--- src/rtl/axil_pkg.sv ---
// Shared AXI-Lite constants and helpers for the CSR bridge.
package axil_pkg;

    localparam logic [1:0] AXIL_RESP_OKAY   = 2'b00;
    localparam logic [1:0] AXIL_RESP_SLVERR = 2'b10;
    localparam int         AXIL_PROT_W      = 3;

    // Width of a down-counter that starts at timeout-1.
    function automatic int axil_timeout_w(input int timeout);
        return (timeout < 2) ? 1 : $clog2(timeout);
    endfunction

endpackage

--- src/rtl/axilite_reg_wr.sv ---
// AXI-Lite write-channel slave driving a register-file write strobe interface.
// Optional macro AXIL_WR_SLVERR_EN: timeout completions answer with SLVERR.
module axilite_reg_wr
    import axil_pkg::*;
#(
    parameter int DATA_WIDTH = 32,
    parameter int ADDR_WIDTH = 40,
    parameter int STRB_WIDTH = DATA_WIDTH / 8,
    parameter int TIMEOUT    = 4
) (
    input  logic                   clk,
    input  logic                   rstn,

    input  logic [ADDR_WIDTH-1:0]  s_axil_awaddr,
    input  logic [AXIL_PROT_W-1:0] s_axil_awprot,
    input  logic                   s_axil_awvalid,
    output logic                   s_axil_awready,
    input  logic [DATA_WIDTH-1:0]  s_axil_wdata,
    input  logic [STRB_WIDTH-1:0]  s_axil_wstrb,
    input  logic                   s_axil_wvalid,
    output logic                   s_axil_wready,
    output logic [1:0]             s_axil_bresp,
    output logic                   s_axil_bvalid,
    input  logic                   s_axil_bready,

    output logic [ADDR_WIDTH-1:0]  reg_wr_addr,
    output logic [DATA_WIDTH-1:0]  reg_wr_data,
    output logic [STRB_WIDTH-1:0]  reg_wr_strb,
    output logic                   reg_wr_en,
    input  logic                   reg_wr_wait,
    input  logic                   reg_wr_ack
);

    localparam int               CNT_W    = axil_timeout_w(TIMEOUT);
    localparam logic [CNT_W-1:0] CNT_LOAD = CNT_W'(TIMEOUT - 1);

    logic             aw_held, aw_held_nxt;
    logic             w_held, w_held_nxt;
    logic             bvalid_nxt;
    logic             en_nxt;
    logic [CNT_W-1:0] cnt, cnt_nxt;
    logic             aw_fire, w_fire, complete;

    // awprot carries no meaning for the register file.
    logic unused_awprot;
    assign unused_awprot = &{1'b0, s_axil_awprot};

    assign s_axil_awready = !aw_held;
    assign s_axil_wready  = !w_held;

    always_comb begin
        aw_fire     = s_axil_awvalid && !aw_held;
        w_fire      = s_axil_wvalid && !w_held;
        complete    = reg_wr_en && (reg_wr_ack || cnt == '0);

        aw_held_nxt = complete ? 1'b0 : (aw_held || aw_fire);
        w_held_nxt  = complete ? 1'b0 : (w_held || w_fire);

        bvalid_nxt  = s_axil_bvalid;
        if (complete)
            bvalid_nxt = 1'b1;
        else if (s_axil_bvalid && s_axil_bready)
            bvalid_nxt = 1'b0;

        // A pending B response blocks the next strobe until it is accepted.
        en_nxt      = aw_held_nxt && w_held_nxt && !bvalid_nxt;

        cnt_nxt     = cnt;
        if (!reg_wr_en)
            cnt_nxt = CNT_LOAD;
        else if (!reg_wr_wait && cnt != '0)
            cnt_nxt = cnt - 1'b1;
    end

    always_ff @(posedge clk or negedge rstn) begin
        if (!rstn) begin
            aw_held       <= 1'b0;
            w_held        <= 1'b0;
            s_axil_bvalid <= 1'b0;
            reg_wr_en     <= 1'b0;
            cnt           <= '0;
            reg_wr_addr   <= '0;
            reg_wr_data   <= '0;
            reg_wr_strb   <= '0;
        end else begin
            aw_held       <= aw_held_nxt;
            w_held        <= w_held_nxt;
            s_axil_bvalid <= bvalid_nxt;
            reg_wr_en     <= en_nxt;
            cnt           <= cnt_nxt;
            if (aw_fire)
                reg_wr_addr <= s_axil_awaddr;
            if (w_fire) begin
                reg_wr_data <= s_axil_wdata;
                reg_wr_strb <= s_axil_wstrb;
            end
        end
    end

`ifdef AXIL_WR_SLVERR_EN
    logic [1:0] bresp_q;

    always_ff @(posedge clk or negedge rstn) begin
        if (!rstn)
            bresp_q <= AXIL_RESP_OKAY;
        else if (complete)
            bresp_q <= reg_wr_ack ? AXIL_RESP_OKAY : AXIL_RESP_SLVERR;
    end

    assign s_axil_bresp = bresp_q;
`else
    assign s_axil_bresp = AXIL_RESP_OKAY;
`endif

endmodule

--- config.mk ---
export PLATFORM = asap7
export DESIGN_NAME = axilite_reg_wr
export DESIGN_NICKNAME = d
export VERILOG_FILES = /design/src/rtl/axil_pkg.sv /design/src/rtl/axilite_reg_wr.sv
export SDC_FILE = /design/constraint.sdc
export NUM_CORES = 1
export LEC_CHECK = 0
export BUFFER_PORTS_ARGS = -buffer_cell BUFx2_ASAP7_75t_R
export CAP_MARGIN = 20
export CORE_ASPECT_RATIO = 0.7
export CORE_UTILIZATION = 35
export CORNER = TC
export DETAILED_ROUTE_END_ITERATION = 8
export PLACE_DENSITY = 0.68
export SETUP_SLACK_MARGIN = 50.0
export SYNTH_ARGS = -nofsm -noshare
export SYNTH_HDL_FRONTEND = slang
export SYNTH_SLANG_ARGS = --single-unit
--- constraint.sdc ---
# times in ps, capacitances in fF
create_clock -name clk -period 195 [get_ports clk]
set_input_delay 9.75 -clock clk [delete_from_list [all_inputs] [get_ports clk]]
set_output_delay 9.75 -clock clk [all_outputs]
set_load 2 [all_outputs]
==> results of run 1 <==
==> cells by family after synthesis <==
| family | count (synthesis) | share of synthesized area |
|---|---|---|
| buffers and inverters | 106 | 0.124 |
| AOI/OAI and AO/OA | 84 | 0.153 |
| DFF | 82 | 0.583 |
| and+or+nand+nor | 82 | 0.138 |
| other | 2 | 0.00164 |
==> final cells by class <==
cell class,count,share of cell area
flip-flops and latches,82,0.336
multi-input cells,166,0.169
well taps,74,0.0234
clock inverters,6,0.00552
tie cells,84,0.0398
inverters,81,0.0391
clock buffers,10,0.0107
repair buffers,413,0.376
==> cell usage in the layout, fill, tap and decap left out, drive strengths merged <==
cell       instances
OAI21              2
NAND2              7
OA21               5
OA222              1
AND2               1
INV               87
TIEHI             82
AND3              74
AO21              76
DFFASRHQN         82
BUF              423
TIELO              2
==> registers in the layout (all words and copies together) (netlist names) <==
name and count:
aw_held 1, w_held 1, cnt 2, reg_wr_addr 40, s_axil_bvalid 1, reg_wr_en 1
reg_wr_strb 4, reg_wr_data 32
==> critical path, cell delays in order, from the launching register on <==
cell and delay (ps):
DFFASRHQNx1 68, BUFx6f 25, BUFx6f 18, NAND2x2 24, BUFx6f 29, AO21x2 21
==> path summary, 6_finish.rpt <==
path                                               endpoint  slack, ps
worst min-delay path                     cnt[0]$_DFFE_PN0P_          6
worst min register to register  reg_wr_addr[31]$_DFFE_PN0P_         68
worst max register to register  reg_wr_data[21]$_DFFE_PN0P_         -9
min in group asynchronous       reg_wr_data[15]$_DFFE_PN0P_          9
max in group asynchronous        reg_wr_addr[6]$_DFFE_PN0P_        119
worst max-delay path            reg_wr_data[21]$_DFFE_PN0P_         -9
==> routing by layer <==
layer / track usage / share of wire / vias up
M2: 0.179 / 0.34 / 2777
M1: - / - / 2002
M3: 0.181 / 0.51 / 378
M7: 0 / 0 / -
M4: 0.0334 / 0.098 / 113
M5: 0.0314 / 0.050 / 0
M6: 0 / 0 / 0
==> power breakdown <==
part / switching [mW] / leakage [nW] / internal, mW
clock: 0.182 / 1.73 / 0.103
combinational: 0.694 / 56.8 / 0.946
sequential: 0.0773 / 14.1 / 0.824
total: 0.953 / 72.6 / 1.87
==> stage by stage <==
step	util	total power [mW]	setup TNS, ps	instance area (µm²)	hold slack [ps]
CTS	0.594	2.66	-192	87.1	-24.7
global placement	0.475	2.03	0	69.8	24.9
detailed placement	0.475	2.04	0	69.8	25.5
global route	0.630	2.93	-595	92.4	1.76
floorplan	-	1.71	-5.18	57.4	-11.4
finish	0.630	2.83	-262	92.4	5.51
==> timing repair <==
action / in CTS / in global routing
endpoints found under the hold margin: 164 / 36
gates resized for setup: 99 / 26
setup buffers: 36 / 25
pin swaps: 22 / 44
cloned: 2 / 6
setup endpoints to repair: 160 / 162
hold buffers: 144 / 23
==> metrics.csv, run 1 <==
stage;metric;value;unit
outcome;status;finished with violations;
outcome;violations;negative setup slack;
route;drt_pre_antenna_iters;3;
yosys;yosysTopAreaCell;DFFASRHQNx1;
critical_path;cp.required;242;ps
yosys;synth-seq-cells;82;
cts;insertion_delay;64;ps
route;totalWireLength;1570;µm
route;vias;5270;
global_route;grt_max_degree;83;
finish;antenna_cells;0;
yosys;netlist.area_leader.share;0.583;
finish;layout.nets;923;
yosys;ys_warn_count;1;
timing;setup_viol;45;
cts;clk_pin_slew;27;ps
yosys;ys_types;19;
timing;layout_min_cycle_time;204;ps
die;pin_count;168;
timing;timing.final.ws_setup;-8.92;ps
route;drt_iter0_drc;71;
timing;slew_headroom;0.418;
critical_path;critical_path.endpoint_type;flop;
critical_path;reg2regPathDepth;5;
placement;placed_cells;664;
placement;routabilityCongestion;0.536;
route;ant_nets;0;
power_and_ir_drop;peakVddDrop;0.00986;V
cts;htree_levels;3;
route;wl_per_cell;1.71;µm
global_route;globalRouteOverflowTotal;0;
finish;multi_input_area;15.6;µm²
die;initial_utilization;0.363;
power_and_ir_drop;powerDensity;30600;mW/mm²
yosys;async_flop_share;1.00;
critical_path;r2r_start;w_held$_DFF_PN0_;
cts;clock_sinks;82;
yosys;synth_area;53.3;µm²
worst_hold_path;whs_path_depth;6;
route;m4_length;154;µm
finish;syn_to_final_growth;73.2;%
cts;cts.root.buffer_cell;BUFx4;
route;vias_per_cell;5.75;
critical_path;arrival;251;ps
placement;io_buffers;162;
route;wl_m2;531;µm
die;core;147;µm²
timing;finalHoldViolations;0;
cts;numCtsBuffers;9;
global_route;grt_pass1_vias;4945;
yosys;yosysMostFrequentCell;DFFASRHQNx1;
yosys;ys_top_cells_by_area;DFFASRHQNx1 58%, AND3x1 12%, AO21x2 8.0%;
die;dieArea;207;µm²
timing;worst_pin_slew;186;ps
timing;clock.fmax;4900;MHz
worst_hold_path;worstHoldPathType;in -> reg;
power_and_ir_drop;p_leak;72.6;nW
timing;period_share;1.05;
route;drc;0;
timing;fin_skew;3.76;ps
yosys;synth-main-ff-cell;DFFASRHQNx1;
global_route;grt_pass1_wl;2310;µm
finish;finalNonFillerCells;916;
die;die_h;12.3;µm
critical_path;critPathLaunchType;flop;
cts;tritoncts;done;
cts;clock_path_buffers;2;
die;row_count;37;
worst_hold_path;min_from;reg_wr_wait;
job;drv_cap;0;
finish;drive_above_1_share;0.575;
critical_path;crit_start;w_held$_DFF_PN0_;
finish;fillers;705;
yosys;syn_inst;356;
placement;dp_slack;4.48;ps
global_route;track_usage;0.0866;
yosys;synthTopCellsByCount;82 x DFFASRHQNx1, 79 x INVx1, 74 x AND3x1;
timing;grt_setup_unrepaired;true;
finish;seq_area;31.1;µm²
critical_path;critical_path_class;reg -> reg;
timing;drv_slew;0;
yosys;synth-seq-area-share;0.583;
placement;dp.final_hpwl;900;µm
critical_path;worstPathMaxFanout;7;
route;wl_m3;799;µm
yosys;avgSynthCellArea;0.150;µm²
die;die_x;16.8;µm
Power figures use the tool's default switching activity.
==> run 2, diff against run 1 <==
--- a/config.mk
+++ b/config.mk
@@ -13,6 +13,7 @@
 export DETAILED_ROUTE_END_ITERATION = 8
 export PLACE_DENSITY = 0.68
 export SETUP_SLACK_MARGIN = 50.0
+export SKIP_CTS_REPAIR_TIMING = 1
 export SYNTH_ARGS = -nofsm -noshare
 export SYNTH_HDL_FRONTEND = slang
 export SYNTH_SLANG_ARGS = --single-unit
==> run 2 against run 1 <==
Compared with the run above: the run ends with negative hold slack, negative setup slack unresolved; via count is 3.5% lower; global-route usage is 1.5 points lower; clock power hardly changed; first-iteration DRC count is 11% higher; register-to-register slack hardly changed; fmax is 0.55% lower; critical path depth stayed put; power is 1.6% lower; utilization is 1.6 points lower; sequential power hardly changed; critical endpoint is now reg_wr_data[12]$_DFFE_PN0P_; largest cell class unchanged.
==> metrics.csv, run 2 (same netlist as run 1, synthesis figures left out) <==
stage;metric;value;unit;change
placement;dp_slack;4.48;ps;unchanged
critical_path;critPathMaxStageDelay;68;ps;about the same
global_route;grt_pass1_wl;1900;µm;was 2310 µm
placement;routabilityCongestion;0.536;;unchanged
critical_path;cp.required;243;ps;was 242 ps
job;drv_cap;0;;unchanged
power_and_ir_drop;pwr-share-seq;0.324;;was 0.319
cts;clk_pin_slew;27;ps;about the same
power_and_ir_drop;peakVddDrop;0.00887;V;was 0.00986 V
route;drc;0;;unchanged
critical_path;critPathLaunchType;flop;;unchanged
finish;antenna_cells;0;;unchanged
power_and_ir_drop;p_total;2.78;mW;was 2.83 mW
critical_path;arrival;253;ps;was 251 ps
cts;clock_path_buffers;2;;unchanged
route;drt_iter0_drc;79;;was 71
timing;layout_min_cycle_time;205;ps;was 204 ps
timing;holdWs;-21.8;ps;was 5.51 ps
cts;numCtsBuffers;9;;unchanged
route;vias_per_cell;5.75;;about the same
critical_path;cp_cell_sequence;BUFx6f -> BUFx3 -> NAND2x2 -> BUFx12f -> AO21x2;;was BUFx6f -> BUFx6f -> NAND2x2 -> BUFx6f -> AO21x2
critical_path;r2r_end;reg_wr_data[12]$_DFFE_PN0P_;;was reg_wr_data[21]$_DFFE_PN0P_
timing;worst_pin_slew;167;ps;was 186 ps
timing;finalHoldViolations;23;;was 0
placement;dp.final_hpwl;900;µm;unchanged
critical_path;critical-path-top-delay-family;buffers and inverters;;unchanged
die;pin_count;168;;unchanged
power_and_ir_drop;switching_share;0.338;;was 0.337
finish;syn_to_final_growth;68.9;%;was 73.2%
timing;period_share;1.05;;about the same
die;initial_utilization;0.363;;unchanged
power_and_ir_drop;p_leak;69.7;nW;was 72.6 nW
outcome;violations;negative hold slack, negative setup slack;;was negative setup slack
timing;grt_setup_unrepaired;true;;unchanged
finish;fillers;725;;was 705
power_and_ir_drop;p_comb_frac;0.574;;was 0.580
worst_hold_path;whs_path_depth;3;;was 6
critical_path;crit_path_top_delay_cell;DFFASRHQNx1;;unchanged
route;drt_pre_antenna_iters;4;;was 3
critical_path;reg2reg_slack;-10;ps;was -9 ps
critical_path;critical_path_class;reg -> reg;;unchanged
route;wl_per_cell;1.68;µm;was 1.71 µm
critical_path;reg2regPathDepth;5;;unchanged
power_and_ir_drop;clkPwrFrac;0.102;;was 0.101
timing;slew_headroom;0.477;;was 0.418
route;vias;5087;;was 5,270
finish;regMostFlops;reg_wr_addr;;unchanged
worst_hold_path;hold_end;reg_wr_data[19]$_DFFE_PN0P_;;was cnt[0]$_DFFE_PN0P_
finish;final_util;0.614;;was 0.630
global_route;grt_max_degree;83;;unchanged
critical_path;r2r_start;w_held$_DFF_PN0_;;unchanged
power_and_ir_drop;powerDensity;30900;mW/mm²;was 30,600 mW/mm²
worst_hold_path;worstHoldPathType;in -> reg;;unchanged
finish;largestRegisters;reg_wr_addr x40, reg_wr_data x32, reg_wr_strb x4;;unchanged
critical_path;worstPathMaxFanout;28;;was 7
power_and_ir_drop;power_switching;0.940;mW;was 0.953 mW
timing;setup_viol;48;;was 45
global_route;use_m4;0.0359;;was 0.0334
timing;timing.final.ws_setup;-10.1;ps;was -8.92 ps
placement;io_buffers;162;;unchanged
global_route;grt_use_m2;0.160;;was 0.179
die;dieArea;207;µm²;unchanged
cts;insertion_delay;64;ps;about the same
finish;layout.nets;892;;was 923
finish;layout_common_cells;231 x BUFx2, 128 x BUFx3, 82 x DFFASRHQNx1, 82 x TIEHIx1, 78 x INVx1;;was 250 x BUFx2, 133 x BUFx3, 82 x DFFASRHQNx1, 82 x TIEHIx1, 78 x INVx1
finish;largest_register_ffs;40;;unchanged
critical_path;cp_num_buf_inv;3;;unchanged
cts;htree_levels;3;;unchanged
finish;layout_commonest_cell;BUFx2;;unchanged
route;ant_nets;0;;unchanged
finish;drive_above_1_share;0.561;;was 0.575
die;die_x;16.8;µm;unchanged
global_route;grt-busiest-layer;M2;;was M3
critical_path;critical_path.endpoint_type;flop;;unchanged
die;row_count;37;;unchanged
global_route;globalRouteOverflowTotal;0;;unchanged
timing;drv_slew;0;;unchanged
timing;fin_skew;3.76;ps;about the same
global_route;track_usage;0.0716;;was 0.0866
outcome;status;finished with violations;;unchanged
global_route;grt_pass1_vias;3932;;was 4,945
cts;tritoncts;done;;unchanged
die;die_h;12.3;µm;unchanged
cts;cts.root.buffer_cell;BUFx4;;unchanged
power_and_ir_drop;internal_power;1.84;mW;was 1.87 mW
timing;clock.fmax;4880;MHz;was 4900 MHz
cts;clock_sinks;82;;unchanged
global_route;grtUsagem3;0.125;;was 0.181
worst_hold_path;min_from;s_axil_wdata[19];;was reg_wr_wait
route;totalWireLength;1490;µm;was 1570 µm
die;core;147;µm²;unchanged
[run 2: power groups by stage]
| stage | sequential, mW | clock [mW] | combinational (mW) |
|---|---|---|---|
| 2_1_floorplan | 0.919 | 0 | 0.793 |
| 3_3_place_gp | 0.921 | 0 | 1.11 |
| 3_5_place_dp | 0.924 | 0 | 1.12 |
| 4_1_cts | 0.909 | 0.291 | 1.12 |
| 5_1_grt | 0.913 | 0.305 | 1.66 |
| 6_report | 0.902 | 0.284 | 1.60 |
[run 2: worst max path at each step]
stage / slack (ps) / end / startpoint / cells after the start
global placement: 5 / reg_wr_en$_DFF_PN0_ / aw_held$_DFF_PN0_ / 4
detailed placement: 4 / reg_wr_en$_DFF_PN0_ / aw_held$_DFF_PN0_ / 4
floorplan: -3 / reg_wr_en$_DFF_PN0_ / aw_held$_DFF_PN0_ / 4
CTS: -41 / s_axil_awready / aw_held$_DFF_PN0_ / 2
global route: -18 / reg_wr_data[19]$_DFFE_PN0P_ / w_held$_DFF_PN0_ / 5
finish: -10 / reg_wr_data[12]$_DFFE_PN0P_ / w_held$_DFF_PN0_ / 5
[run 2: area by class of cell]
type	instances	area, µm²	area share
clock inverters	6	0.510	0.00567
multi-input cells	166	15.7	0.174
flip-flops and latches	82	31.1	0.345
inverters	81	3.62	0.0401
tie cells	84	3.67	0.0408
repair buffers	382	32.3	0.359
well taps	74	2.16	0.0240
clock buffers	10	0.991	0.0110
[run 2: metrics by stage]
stage,setup TNS [ps],instance area [µm²],std cells
floorplan,-5.18,57.4,438
global placement,0,69.8,664
detailed placement,0,69.8,664
CTS,-65.2,71.3,680
global route,-597,90.1,885
finish,-248,90.1,885
[run 2: worst register-to-register path: cells and delay by family (launching register included)]
family,cells,stage delay (ps)
compound gates,1,33
buf+inv,3,73
flops,1,68
simple gates,1,16
[run 2: layer usage]
metal | up-vias | wire length (µm)
M7 | - | 0
M6 | 0 | 0
M5 | 0 | 88
M4 | 106 | 148
M3 | 369 | 736
M2 | 2672 | 513
M1 | 1940 | -
